[src/rtl/dmem_dump_streamer_pkg.sv]
// ----------------------------------------------------------------------------
// dmem_dump_streamer_pkg
// Shared types and constants for the data-memory dump streamer.
//   WORD_BYTES   : bytes per dmem word (address stride between beats)
//   word_t       : one 32-bit dmem word
//   dump_state_e : dump FSM states
// ----------------------------------------------------------------------------
package dmem_dump_streamer_pkg;

  localparam int WORD_BYTES = 4;

  typedef logic [31:0] word_t;

  typedef enum logic [2:0] {
    DUMP_IDLE,
    DUMP_REQ,
    DUMP_RESP,
    DUMP_SEND,
    DUMP_FIN
  } dump_state_e;

endpackage

[src/rtl/dmem_dump_streamer_if.sv]
// ----------------------------------------------------------------------------
// dmem_dump_streamer_if
// Bundles the dmem read port and the outgoing word stream of the dump
// streamer.
//   mem_rd_en / mem_rd_addr : read strobe and word-aligned byte address
//   mem_rd_data             : dmem data, valid one cycle after mem_rd_en
//   out_valid / out_ready   : stream handshake
//   out_data / out_last     : streamed word and end-of-dump marker
// master = streamer side, slave = memory + consumer side.
// ----------------------------------------------------------------------------
interface dmem_dump_streamer_if #(
  parameter int ADDR_W = 5
);
  import dmem_dump_streamer_pkg::*;

  logic              mem_rd_en;
  logic [ADDR_W-1:0] mem_rd_addr;
  word_t             mem_rd_data;
  logic              out_valid;
  logic              out_ready;
  word_t             out_data;
  logic              out_last;

  modport master (
    output mem_rd_en,
    output mem_rd_addr,
    input  mem_rd_data,
    output out_valid,
    input  out_ready,
    output out_data,
    output out_last
  );

  modport slave (
    input  mem_rd_en,
    input  mem_rd_addr,
    output mem_rd_data,
    input  out_valid,
    output out_ready,
    input  out_data,
    input  out_last
  );

endinterface

[src/rtl/dmem_dump_streamer.sv]
// ----------------------------------------------------------------------------
// dmem_dump_streamer
// After the core halts, walks a window of dmem one word at a time and
// streams each word out on a valid/ready interface.
// Ports:
//   clk        : core clock, rising edge
//   reset      : asynchronous, active-high reset (aborts a dump, no done)
//   start      : one-cycle launch pulse, only honoured while idle
//   base_addr  : first byte address of the window (low two bits ignored)
//   len_words  : number of words to stream (0 = finish immediately)
//   busy       : high in every state except idle
//   done       : one-cycle pulse when the dump completes
//   bus        : dmem read port + output stream (master modport)
// ----------------------------------------------------------------------------
module dmem_dump_streamer
  import dmem_dump_streamer_pkg::*;
#(
  parameter int DMEM_SIZE_BYTES = 32,
  parameter int ADDR_W          = $clog2(DMEM_SIZE_BYTES),
  parameter int LEN_W           = ADDR_W - 1
) (
  input  logic                clk,
  input  logic                reset,
  input  logic                start,
  input  logic [ADDR_W-1:0]   base_addr,
  input  logic [LEN_W-1:0]    len_words,
  output logic                busy,
  output logic                done,
  dmem_dump_streamer_if.master bus
);

  localparam logic [ADDR_W-1:0] ALIGN_MASK = ~ADDR_W'(WORD_BYTES - 1);
  localparam logic [ADDR_W-1:0] ADDR_STEP  = ADDR_W'(WORD_BYTES);
  localparam logic [LEN_W-1:0]  REM_ONE    = LEN_W'(1);

  dump_state_e       r_state;
  dump_state_e       w_state_nxt;
  logic [ADDR_W-1:0] r_addr;
  logic [LEN_W-1:0]  r_rem;
  word_t             r_data;

  logic w_load;
  logic w_capture;
  logic w_xfer;
  logic w_rd_en;
  logic w_valid;
  logic w_done;

  // State register
  always_ff @(posedge clk or posedge reset) begin
    if (reset) begin
      r_state <= DUMP_IDLE;
    end else begin
      r_state <= w_state_nxt;
    end
  end

  // Next-state and per-state strobes
  always_comb begin
    w_state_nxt = r_state;
    w_load      = 1'b0;
    w_capture   = 1'b0;
    w_xfer      = 1'b0;
    w_rd_en     = 1'b0;
    w_valid     = 1'b0;
    w_done      = 1'b0;
    case (r_state)
      DUMP_IDLE: begin
        if (start) begin
          w_load      = 1'b1;
          w_state_nxt = (len_words == '0) ? DUMP_FIN : DUMP_REQ;
        end
      end
      DUMP_REQ: begin
        w_rd_en     = 1'b1;
        w_state_nxt = DUMP_RESP;
      end
      DUMP_RESP: begin
        w_capture   = 1'b1;
        w_state_nxt = DUMP_SEND;
      end
      DUMP_SEND: begin
        w_valid = 1'b1;
        if (bus.out_ready) begin
          w_xfer      = 1'b1;
          w_state_nxt = (r_rem == REM_ONE) ? DUMP_FIN : DUMP_REQ;
        end
      end
      DUMP_FIN: begin
        w_done      = 1'b1;
        w_state_nxt = DUMP_IDLE;
      end
      default: w_state_nxt = DUMP_IDLE;
    endcase
  end

  // Address / remaining-count tracking; the address wraps naturally at the
  // top of dmem because it is exactly ADDR_W bits wide.
  always_ff @(posedge clk or posedge reset) begin
    if (reset) begin
      r_addr <= '0;
      r_rem  <= '0;
    end else if (w_load) begin
      r_addr <= base_addr & ALIGN_MASK;
      r_rem  <= len_words;
    end else if (w_xfer) begin
      r_addr <= r_addr + ADDR_STEP;
      r_rem  <= r_rem - REM_ONE;
    end
  end

  // Output word register: loaded only in RESP, so it stays frozen while the
  // consumer applies backpressure in SEND.
  always_ff @(posedge clk or posedge reset) begin
    if (reset) begin
      r_data <= '0;
    end else if (w_capture) begin
      r_data <= bus.mem_rd_data;
    end
  end

  assign bus.mem_rd_en   = w_rd_en;
  assign bus.mem_rd_addr = w_rd_en ? r_addr : '0;
  assign bus.out_valid   = w_valid;
  assign bus.out_data    = r_data;
  assign bus.out_last    = w_valid && (r_rem == REM_ONE);
  assign busy            = (r_state != DUMP_IDLE);
  assign done            = w_done;

endmodule

[src/flat_wrapper.sv]
// flat-port wrapper written by rule: the top's interface ports become plain ports
module dmem_dump_streamer_flat import dmem_dump_streamer_pkg::*;
#(
  parameter int DMEM_SIZE_BYTES = 32,
  parameter int ADDR_W          = $clog2(DMEM_SIZE_BYTES),
  parameter int LEN_W           = ADDR_W - 1
)
  (clk, reset, start, base_addr, len_words, busy, done, bus_mem_rd_en, bus_mem_rd_addr, bus_mem_rd_data, bus_out_valid, bus_out_ready, bus_out_data, bus_out_last);
  dmem_dump_streamer_if #(.ADDR_W(ADDR_W)) bus_i ();
  input  logic clk;
  input  logic reset;
  input  logic start;
  input  logic [ADDR_W-1:0] base_addr;
  input  logic [LEN_W-1:0] len_words;
  output logic busy;
  output logic done;
  output wire logic [$bits(bus_i.mem_rd_en)-1:0] bus_mem_rd_en;
  output wire logic [$bits(bus_i.mem_rd_addr)-1:0] bus_mem_rd_addr;
  input wire logic [$bits(bus_i.mem_rd_data)-1:0] bus_mem_rd_data;
  output wire logic [$bits(bus_i.out_valid)-1:0] bus_out_valid;
  input wire logic [$bits(bus_i.out_ready)-1:0] bus_out_ready;
  output wire logic [$bits(bus_i.out_data)-1:0] bus_out_data;
  output wire logic [$bits(bus_i.out_last)-1:0] bus_out_last;
  assign bus_mem_rd_en = bus_i.mem_rd_en;
  assign bus_mem_rd_addr = bus_i.mem_rd_addr;
  assign bus_i.mem_rd_data = bus_mem_rd_data;
  assign bus_out_valid = bus_i.out_valid;
  assign bus_i.out_ready = bus_out_ready;
  assign bus_out_data = bus_i.out_data;
  assign bus_out_last = bus_i.out_last;
  dmem_dump_streamer #(.DMEM_SIZE_BYTES(DMEM_SIZE_BYTES), .ADDR_W(ADDR_W), .LEN_W(LEN_W)) u_core (.clk(clk), .reset(reset), .start(start), .base_addr(base_addr), .len_words(len_words), .busy(busy), .done(done), .bus(bus_i));
endmodule
[config.mk]
export PLATFORM = ihp-sg13g2
export DESIGN_NAME = dmem_dump_streamer_flat
export DESIGN_NICKNAME = d
export VERILOG_FILES = /design/src/rtl/dmem_dump_streamer_pkg.sv /design/src/rtl/dmem_dump_streamer_if.sv /design/src/rtl/dmem_dump_streamer.sv /design/src/flat_wrapper.sv
export SDC_FILE = /design/constraint.sdc
export NUM_CORES = 1
export LEC_CHECK = 0
export ABC_AREA = 1
export CAP_MARGIN = 15
export CORE_MARGIN = 30
export CORE_UTILIZATION = 30
export DETAILED_ROUTE_END_ITERATION = 8
export DONT_BUFFER_PORTS = 1
export SLEW_MARGIN = 10
export SYNTH_ARGS = -nofsm -noshare
export SYNTH_HDL_FRONTEND = slang
export SYNTH_SLANG_ARGS = --single-unit
[constraint.sdc]
create_clock -name clk -period 1.71 [get_ports clk]
set_input_delay 0.342 -clock clk [delete_from_list [all_inputs] [get_ports clk]]
set_output_delay 0.342 -clock clk [all_outputs]
set_load 0.01 [all_outputs]
[ihp-sg13g2_excerpts/config.mk]
# Some lines of ihp-sg13g2/config.mk
# A value set with ?= is a default, which the design's own settings replace.
export DONT_USE_CELLS += \
sg13g2_lgcp_1 \
sg13g2_sighold \
sg13g2_slgcp_1 \
sg13g2_dfrbp_2
export CORE_MARGIN ?= 17.5
export PLACE_DENSITY ?= 0.65
export MIN_ROUTING_LAYER    ?= Metal2
export MAX_ROUTING_LAYER    ?= Metal5
[ihp-sg13g2_excerpts/tech.lef]
# Some lines of ihp-sg13g2/lef/sg13g2_tech.lef
LAYER Metal2
  TYPE ROUTING ;
  DIRECTION VERTICAL ;
  PITCH 0.48 ;
  WIDTH 0.20 ;
END Metal2
LAYER Metal3
  TYPE ROUTING ;
  DIRECTION HORIZONTAL ;
  PITCH 0.42 ;
  WIDTH 0.20 ;
END Metal3
LAYER Metal4
  TYPE ROUTING ;
  DIRECTION VERTICAL ;
  PITCH 0.48 ;
  WIDTH 0.20 ;
END Metal4
LAYER Metal5
  TYPE ROUTING ;
  DIRECTION HORIZONTAL ;
  PITCH 0.42 ;
  WIDTH 0.20 ;
END Metal5
# Some lines of ihp-sg13g2/lef/sg13g2_stdcell.lef
SITE CoreSite
  CLASS CORE ;
  SIZE 0.48 BY 3.78 ;
END CoreSite
[ihp-sg13g2_excerpts/setRC.tcl]
# Some lines of ihp-sg13g2/setRC.tcl
# Resistance in kohm and capacitance in pF, per um of wire. Final timing uses extracted values instead.
set_layer_rc -layer Metal2 -resistance 2.53519E-03 -capacitance 1.69121E-04
set_layer_rc -layer Metal3 -resistance 1.54329E-03 -capacitance 1.82832E-04
set_layer_rc -layer Metal4 -resistance 6.31424E-04 -capacitance 1.66454E-04
set_layer_rc -layer Metal5 -resistance 6.84051E-04 -capacitance 8.57431E-05
set_wire_rc -signal -resistance 2.07259E-03 -capacitance 1.73072E-04
set_wire_rc -clock -resistance 2.48603E-03 -capacitance 1.44812E-04
[ihp-sg13g2_excerpts/cells.lib]
/* Parts of the Liberty data used for synthesis and timing (excerpt, values as in the source).
   Cells: for some kinds of gate, the type with the most instances after synthesis. It also covers
   part of the worst setup path after synthesis. Some of that path's arcs have their delay table, in
   full. Everything else is left out. */
/* ihp-sg13g2/lib/sg13g2_stdcell_typ_1p20V_25C.lib */
library (sg13g2_stdcell_typ_1p20V_25C) {
  delay_model : table_lookup;
  capacitive_load_unit (1,pf);
  leakage_power_unit : "1pW";
  time_unit : "1ns";
  voltage_unit : "1V";
  nom_temperature : 25;
  nom_voltage : 1.2;
  operating_conditions (sg13g2_stdcell_typ_1p20V_25C) {
    process : 1;
    temperature : 25;
    voltage : 1.2;
  }
  lu_table_template (TIMING_DELAY_7x7ds1) {
    variable_1 : input_net_transition;
    variable_2 : total_output_net_capacitance;
  }
  cell (sg13g2_dfrbpq_1) {
    area : 48.9888;
    cell_leakage_power : 510.516;
    pin (Q) {
      direction : "output";
      function : "IQ";
      max_capacitance : 0.3;
      timing () {
        related_pin : "CLK";
        timing_sense : non_unate;
        timing_type : rising_edge;
        cell_rise (TIMING_DELAY_7x7ds1) {
          index_1 ("0.0186, 0.0966, 0.174, 0.3294, 0.6408, 1.263, 2.5074");
          index_2 ("0.001, 0.0234, 0.039, 0.0648, 0.108, 0.18, 0.3");
          values ( \
            "0.156312, 0.221556, 0.264872, 0.336742, 0.456284, 0.655461, 0.98727", \
            "0.193883, 0.259702, 0.303134, 0.374646, 0.494267, 0.693571, 1.02603", \
            "0.219552, 0.28525, 0.328671, 0.400172, 0.519756, 0.718981, 1.05283", \
            "0.258003, 0.323679, 0.367198, 0.438686, 0.558207, 0.75734, 1.0894", \
            "0.313349, 0.378983, 0.422406, 0.494019, 0.613563, 0.812697, 1.14462", \
            "0.389671, 0.455303, 0.498808, 0.570266, 0.689911, 0.889149, 1.22102", \
            "0.492522, 0.55849, 0.601935, 0.673454, 0.793027, 0.992345, 1.32417" \
          );
        }
      }
    }
    pin (CLK) {
      direction : "input";
      capacitance : 0.00276968;
    }
    pin (D) {
      direction : "input";
      capacitance : 0.00141962;
    }
    pin (RESET_B) {
      direction : "input";
      capacitance : 0.00508666;
    }
    ff (IQ,IQN) {
      clear : "RESET_B'";
      clocked_on : "CLK";
      next_state : "D";
    }
  }
  cell (sg13g2_inv_1) {
    area : 5.4432;
    cell_leakage_power : 63.0032;
    pin (Y) {
      direction : "output";
      function : "!(A)";
      max_capacitance : 0.3;
      timing () {
        related_pin : "A";
        timing_sense : negative_unate;
        timing_type : combinational;
        cell_fall (TIMING_DELAY_7x7ds1) {
          index_1 ("0.0186, 0.0966, 0.174, 0.3294, 0.6408, 1.263, 2.5074");
          index_2 ("0.001, 0.0234, 0.039, 0.0648, 0.108, 0.18, 0.3");
          values ( \
            "0.0198838, 0.0721482, 0.106608, 0.163526, 0.258838, 0.417664, 0.68239", \
            "0.0396842, 0.11785, 0.155482, 0.21366, 0.309006, 0.467732, 0.732414", \
            "0.0504068, 0.151895, 0.196172, 0.259858, 0.357974, 0.517016, 0.781368", \
            "0.0639681, 0.20284, 0.259958, 0.33725, 0.447722, 0.613551, 0.87889", \
            "0.0825663, 0.278092, 0.355484, 0.457674, 0.59548, 0.788178, 1.07181", \
            "0.10692, 0.382434, 0.493138, 0.633677, 0.820791, 1.06594, 1.40599", \
            "0.138582, 0.518518, 0.678865, 0.883179, 1.1421, 1.4823, 1.92415" \
          );
        }
      }
    }
    pin (A) {
      direction : "input";
      capacitance : 0.00286745;
    }
  }
  cell (sg13g2_mux2_1) {
    area : 18.144;
    cell_leakage_power : 246.339;
    pin (X) {
      direction : "output";
      function : "(!S*A0)+(S*A1)";
      max_capacitance : 0.3;
    }
    pin (A0) {
      direction : "input";
      capacitance : 0.00278055;
    }
    pin (A1) {
      direction : "input";
      capacitance : 0.00288461;
    }
    pin (S) {
      direction : "input";
      capacitance : 0.00505031;
    }
  }
  cell (sg13g2_nand2_1) {
    area : 7.2576;
    cell_leakage_power : 81.2456;
    pin (Y) {
      direction : "output";
      function : "!(A*B)";
      max_capacitance : 0.3;
    }
    pin (A) {
      direction : "input";
      capacitance : 0.00288593;
    }
    pin (B) {
      direction : "input";
      capacitance : 0.00297812;
    }
  }
  cell (sg13g2_nor3_1) {
    area : 9.072;
    pin (Y) {
      direction : "output";
      function : "!(A+B+C)";
      max_capacitance : 0.3;
      timing () {
        related_pin : "C";
        timing_sense : negative_unate;
        timing_type : combinational;
        cell_rise (TIMING_DELAY_7x7ds1) {
          index_1 ("0.0186, 0.0966, 0.174, 0.3294, 0.6408, 1.263, 2.5074");
          index_2 ("0.001, 0.0234, 0.039, 0.0648, 0.108, 0.18, 0.3");
          values ( \
            "0.05497, 0.255903, 0.392517, 0.618077, 0.995398, 1.62475, 2.67217", \
            "0.079928, 0.28532, 0.42247, 0.648649, 1.02742, 1.6559, 2.70405", \
            "0.0963977, 0.315647, 0.452484, 0.678887, 1.0568, 1.68655, 2.73439", \
            "0.11943, 0.375461, 0.516709, 0.74326, 1.12112, 1.75048, 2.79877", \
            "0.152682, 0.473243, 0.633798, 0.873176, 1.25466, 1.88333, 2.93113", \
            "0.200094, 0.611651, 0.809913, 1.09075, 1.50509, 2.14683, 3.19143", \
            "0.268871, 0.802406, 1.05985, 1.41127, 1.91209, 2.6306, 3.7215" \
          );
        }
      }
    }
    pin (A) {
      direction : "input";
      capacitance : 0.00301098;
    }
    pin (B) {
      direction : "input";
      capacitance : 0.00302226;
    }
    pin (C) {
      direction : "input";
      capacitance : 0.00289876;
    }
  }
}
**After elaboration in Yosys (flattened, before gate mapping)**

Cells that the tools add are included.

- Add/sub/neg operators: 2
- Reduce and logical (&&, ||, !) cells: 6
- Equal/unequal tests: 7
- Muxes and demuxes: 18

Operators by type and width:

| cell | count |
|---|---|
| 2-to-1 mux 5 bit | 3 |
| 2-to-1 mux 3 bit | 4 |
| one-hot mux 3 bit (4 select lines) | 1 |
| 2-to-1 mux 1 bit | 8 |
| 2-to-1 mux 4 bit | 2 |
| equality test 3 x 2 -> 1 bit, second input constant | 2 |
| adder 5 x 3 -> 5 bit, second input constant | 1 |
| equality test 4 x 1 -> 1 bit, second input constant | 1 |
| zero test 4 bit | 1 |
| inequality test 2 bit, second input constant | 2 |
| subtractor 4 x 1 -> 4 bit, second input constant | 1 |
| equality test 3 x 1 -> 1 bit, second input constant | 1 |
| equality test 3 bit, second input constant | 1 |
| zero test 3 bit | 1 |
| nonzero test 3 bit | 1 |
| AND reduction 2 bit | 1 |
| nonzero test 2 bit | 1 |
| logical AND 1 bit | 1 |

- Logic and storage cells: 37
- Register bits after elaboration: 44

**Longest topological paths before layout**

- Depth in word-level cells: 4
- Depth in mapped cells: 7
- Mapped depth without buffers: 7

**Worst setup path before layout**

Ideal clock, no wire load.

- Path kind: reg-to-output
- Start point: reg u_core.r_state[0]
- End point: out bus_mem_rd_addr[3]
- Path slack: 0.718 ns
- Stages on the path, launching flop included: 5
- Required time: 1.368 ns
- Data arrival time: 0.650 ns
- Cells stage by stage: dfrbpq_1 > inv_1 > nor3_1 > inv_1 > nor2b_1

- Longest elaborated chain between the ends: 3

RTL lines:

| what | line | RTL |
|---|---|---|
| from (decl) | dmem_dump_streamer.sv:36 | `dump_state_e r_state;` |
| from (signal assigned) | dmem_dump_streamer.sv:54 | `r_state <= w_state_nxt;` |
| equality test 3 x 1 -> 1 bit | dmem_dump_streamer.sv:67 | `case (r_state)` |
| 2-to-1 mux 1 bit | dmem_dump_streamer.sv:67 |  |
| via bus_mem_rd_en | flat_wrapper.sv:17 | `output wire logic [$bits(bus_i.mem_rd_en)-1:0] bus_mem_rd_en;` |
| 2-to-1 mux 5 bit | dmem_dump_streamer.sv:123 | `assign bus.mem_rd_addr = w_rd_en ? r_addr : '0;` |
| to (decl) | flat_wrapper.sv:18 | `output wire logic [$bits(bus_i.mem_rd_addr)-1:0] bus_mem_rd_addr;` |

The timed path passes the listed nets, and every way through them passes these cells.

**Final worst setup path**

Same ends and word-level chain as after synthesis.

**Cells and area after synthesis, for the excerpt's cell types**

Cells by type:

| cell type | count | area (µm²) |
|---|---|---|
| dfrbpq_1 | 42 | 2,057.5 |
| mux2_1 | 32 | 580.6 |
| nand2_1 | 31 | 225.0 |
| inv_1 | 11 | 59.9 |
| nor3_1 | 2 | 18.1 |
| types not in the excerpt (16) | 47 | 460.9 |
| total | 165 | 3,402.0 |

**Cell delays on the worst setup path before layout**

Ideal clock, no wire load.

- Path kind: reg-to-output
- Launch clock arrival: 0.0000 ns

Arc by arc:

| cell type | timing arc | edge in and out | slew at the input (ns) | fanout | load capacitance (pF) | cell delay (ns) | output arrival (ns) |
|---|---|---|---|---|---|---|---|
| dfrbpq_1 | CLK to Q | rise to rise | 0.0000 | 5 | 0.0179 | 0.1964 | 0.1964 |
| inv_1 | A to Y | rise to fall | 0.0820 | 3 | 0.0112 | 0.0692 | 0.2656 |
| nor3_1 | C to Y | fall to rise | 0.0513 | 2 | 0.0129 | 0.1734 | 0.4390 |
| inv_1 | A to Y | rise to fall | 0.1996 | 4 | 0.0114 | 0.1026 | 0.5416 |
| nor2b_1 | A to Y | fall to rise | 0.0741 | 1 | 0.0100 | 0.1085 | 0.6501 |

- Data arrival time: 0.6501 ns
- Required time: 1.3680 ns
- Path slack: 0.7179 ns

==> impl_results.md <==
- Outcome: completed
- Hold Buf Count CTS: 0
- First-pass GRT wire length: 10700 um
- Reg-to-Reg End: u_core.bus.out_data[23]$_DFFE_PP0P_
- Pin count of the biggest net entering global routing: 9
- Most common cell in the netlist: dfrbpq_1
- Placed cell area: 3450 um^2
- Metal3 WL: 3560 um
- Max-slew violation count: 0
- Worst path required time: 1.37 ns
- DR WL Metal4: around 28 um
- Final Hold Fails: 0
- Synth area leaders: dfrbpq_1 (60%), mux2_1 (17%), nand2_1 (6.6%)
- DRT antenna net count: 0
- Io pins: between 80 and 90
- Tcrit/Tclk final: 0.835
- Reg-to-Reg Start: u_core.r_state[1]$_DFFE_PP0P_
- Max-fanout violation count: 0
- H-tree levels: 3
- Clock transition at path regs: 0.05 ns
- Post-layout worst setup margin: 0.283 ns
- Post-Syn Instances: 165
- WHS Endpoint: u_core.r_addr[4]$_DFFE_PP0P_
- Max FO, Critical Path: 5
- Vias/cell: 6.10
- Vias in the first global route: 1290
- DRC viols: 0
- Layout Nets: 230
- Clk Tree Root Cell: buf_4
- CP max stage delay: around 0.25 ns
- Worst-margin pin slew: 0.269 ns
- Setup Skew: 0.00826 ns
- HPWL Detailed: 6290 um
- Worst r2r path cells: 6
- Final Cell Area: 3610 um^2
- Global Route Usage Sum: 0.0368
- Synth cell count leaders: dfrbpq_1 (42), mux2_1 (32), nand2_1 (31)
- Initial Util: 0.303
- Startpoint Class: register
- Die ar.: about 28000 um^2
- Max_cap viols: 0
- GR Overflow Total: 0
- Slowest CP cell: dfrbpq_1
- Endpoints failing setup: 0
- Routed length on Metal2: ~3800 um
- Crit end category: primary output
- WL/cell: 38.9 um
- P per Cell Area: around 1000 nW/um^2
- Post-synth top area share: 0.605
- Synth warnings: 1
- Fmax: 701 MHz
- RSZ-0062 raised after global routing: false
- Clock Sinks: 42
- Share of layout cells above drive strength 1: 0.0952
- Setup bufs post-CTS: 0
- Seq cells post-synth: 42
- Setup TNS: 0 ns
- Crit path kind: reg -> out
- Post-Route WL: 7360 um
- 1st-pass router iterations: 4
- Vias after detailed routing: approximately 1200
- Core area: 11200 um^2
- Slew headroom: 0.893
- Synth area leader: dfrbpq_1
- Area growth from synthesis to layout: 6.19%
- CTS max path bufs: 2
- Tap Count: 0
- CTS buffer count: 9
- Initial antenna violation count: 0
- Setup WS pre-CTS: 0.475 ns
- CP cell instances: inv_1 -> nor3_1 -> inv_1 -> nor2b_1
- CP arrival: roughly 1.1 ns
- Mapped Area: around 3400 um^2
- PortBufs: 0
- WHS Path Cells: 2
- Hold WC Path Type: in -> reg
- Number of DRC markers in iteration 0: 19
- # diodes: 0
- Post-Route Utilization: 0.322
- Row Count: 28
- Top_reg_cell synth: dfrbpq_1
- Yosys cell types: 21
- Die Width: roughly 170 um
- Register-to-register setup slack: slightly above 0.5 ns
- Hold path start: base_addr[4]
- Sequential area share after synthesis: 0.605
- P_leak: just under 500 nW
- Cell mode on critical path: inv_1
- CTS resizes: 0
- Syn Area/Cell: 20.6 um^2
- Maximum VDD drop: ~0.005 V
- Die height: 166 um
- Fin Hold WS: about 0.24 ns
- Clk Latency, worst-skew pair: 0.23 ns
- CTS tree: done
- Gpl congestion: 0.540
- Minimum clock period: 1.43 ns
==> worst max-delay path, delay by kind of cell, from the launching register on <==
kind                   cells  cell delay (ns)
flip-flops                 1             0.25
AND/OR/NAND/NOR            2             0.39
buffers and inverters      2             0.22
==> through the flow <==
step / instances / total power, mW
after floorplan: 166 / 3.03
after global placement: 174 / 3.26
after detailed placement: 174 / 3.28
after CTS: 189 / 3.72
after global routing: 189 / 3.89
final: 189 / 3.65
==> sequential cells by signal (all words and copies together) (netlist names) <==
name / flops
u_core.r_addr: 3
u_core.r_state: 3
u_core.r_rem: 4
u_core.bus.out_data: 32
==> worst max path at each step <==
stage                                  start                                  to  slack, ns  cells past startpoint
6_report       u_core.r_state[0]$_DFFE_PP0P_                  bus_mem_rd_addr[3]       0.28                      4
5_1_grt        u_core.r_state[0]$_DFFE_PP0P_                  bus_mem_rd_addr[2]        0.1                      4
4_1_cts        u_core.r_state[0]$_DFFE_PP0P_                  bus_mem_rd_addr[3]       0.21                      4
3_5_place_dp   u_core.r_state[0]$_DFFE_PP0P_                  bus_mem_rd_addr[3]       0.48                      4
3_3_place_gp   u_core.r_state[0]$_DFFE_PP0P_                  bus_mem_rd_addr[4]       0.49                      4
2_1_floorplan                          reset  u_core.bus.out_data[0]$_DFFE_PP0P_       0.43                      1
==> report_power, final <==
group / internal (mW) / total [mW] / switching [mW]
Combinational: 0.492 / 0.885 / 0.393
Sequential: 2.01 / 2.34 / 0.329
Clock: 0.204 / 0.425 / 0.220
==> layer usage <==
layer | track usage | share of wire | vias up
Metal5 | 0 | 0 | -
Metal4 | 0 | 0.0038 | 0
Metal3 | 0.0638 | 0.48 | 6
Metal2 | 0.0859 | 0.51 | 524
Metal1 | - | - | 623
==> cell families after synthesis <==
| group | share of synthesized area |
|---|---|
| compound gates | 0.0133 |
| flops | 0.605 |
| buf+inv | 0.0400 |
| mux | 0.171 |
| simple gates | 0.152 |
| other cells | 0.00213 |
| xor+xnor | 0.0171 |
==> cells in the final DEF (no fill, tap or decap), drive strengths merged, types with 3 or more instances in the layout <==
| master | Yosys | final |
|---|---|---|
| inv | 13 | 19 |
| nor2 | 10 | 10 |
| buf | 5 | 22 |
| a21oi | 3 | 3 |
| nand2 | 34 | 34 |
| mux2 | 32 | 32 |
| nor2b | 3 | 3 |
| nor3 | 3 | 3 |
| nand3 | 12 | 12 |
| dfrbpq | 42 | 42 |
==> final cells by class <==
| cell class | instances | area [um^2] |
|---|---|---|
| timing repair buffer | 13 | 98.0 |
| multi-input combinational | 104 | 1200 |
| fill | 726 | 7620 |
| tie | 2 | 14.5 |
| sequential | 42 | 2060 |
| inverter | 13 | 78.0 |
| clock buffer | 9 | 131 |
| clock inverter | 6 | 32.7 |
Note: power is estimated with default switching activity, not from simulation.
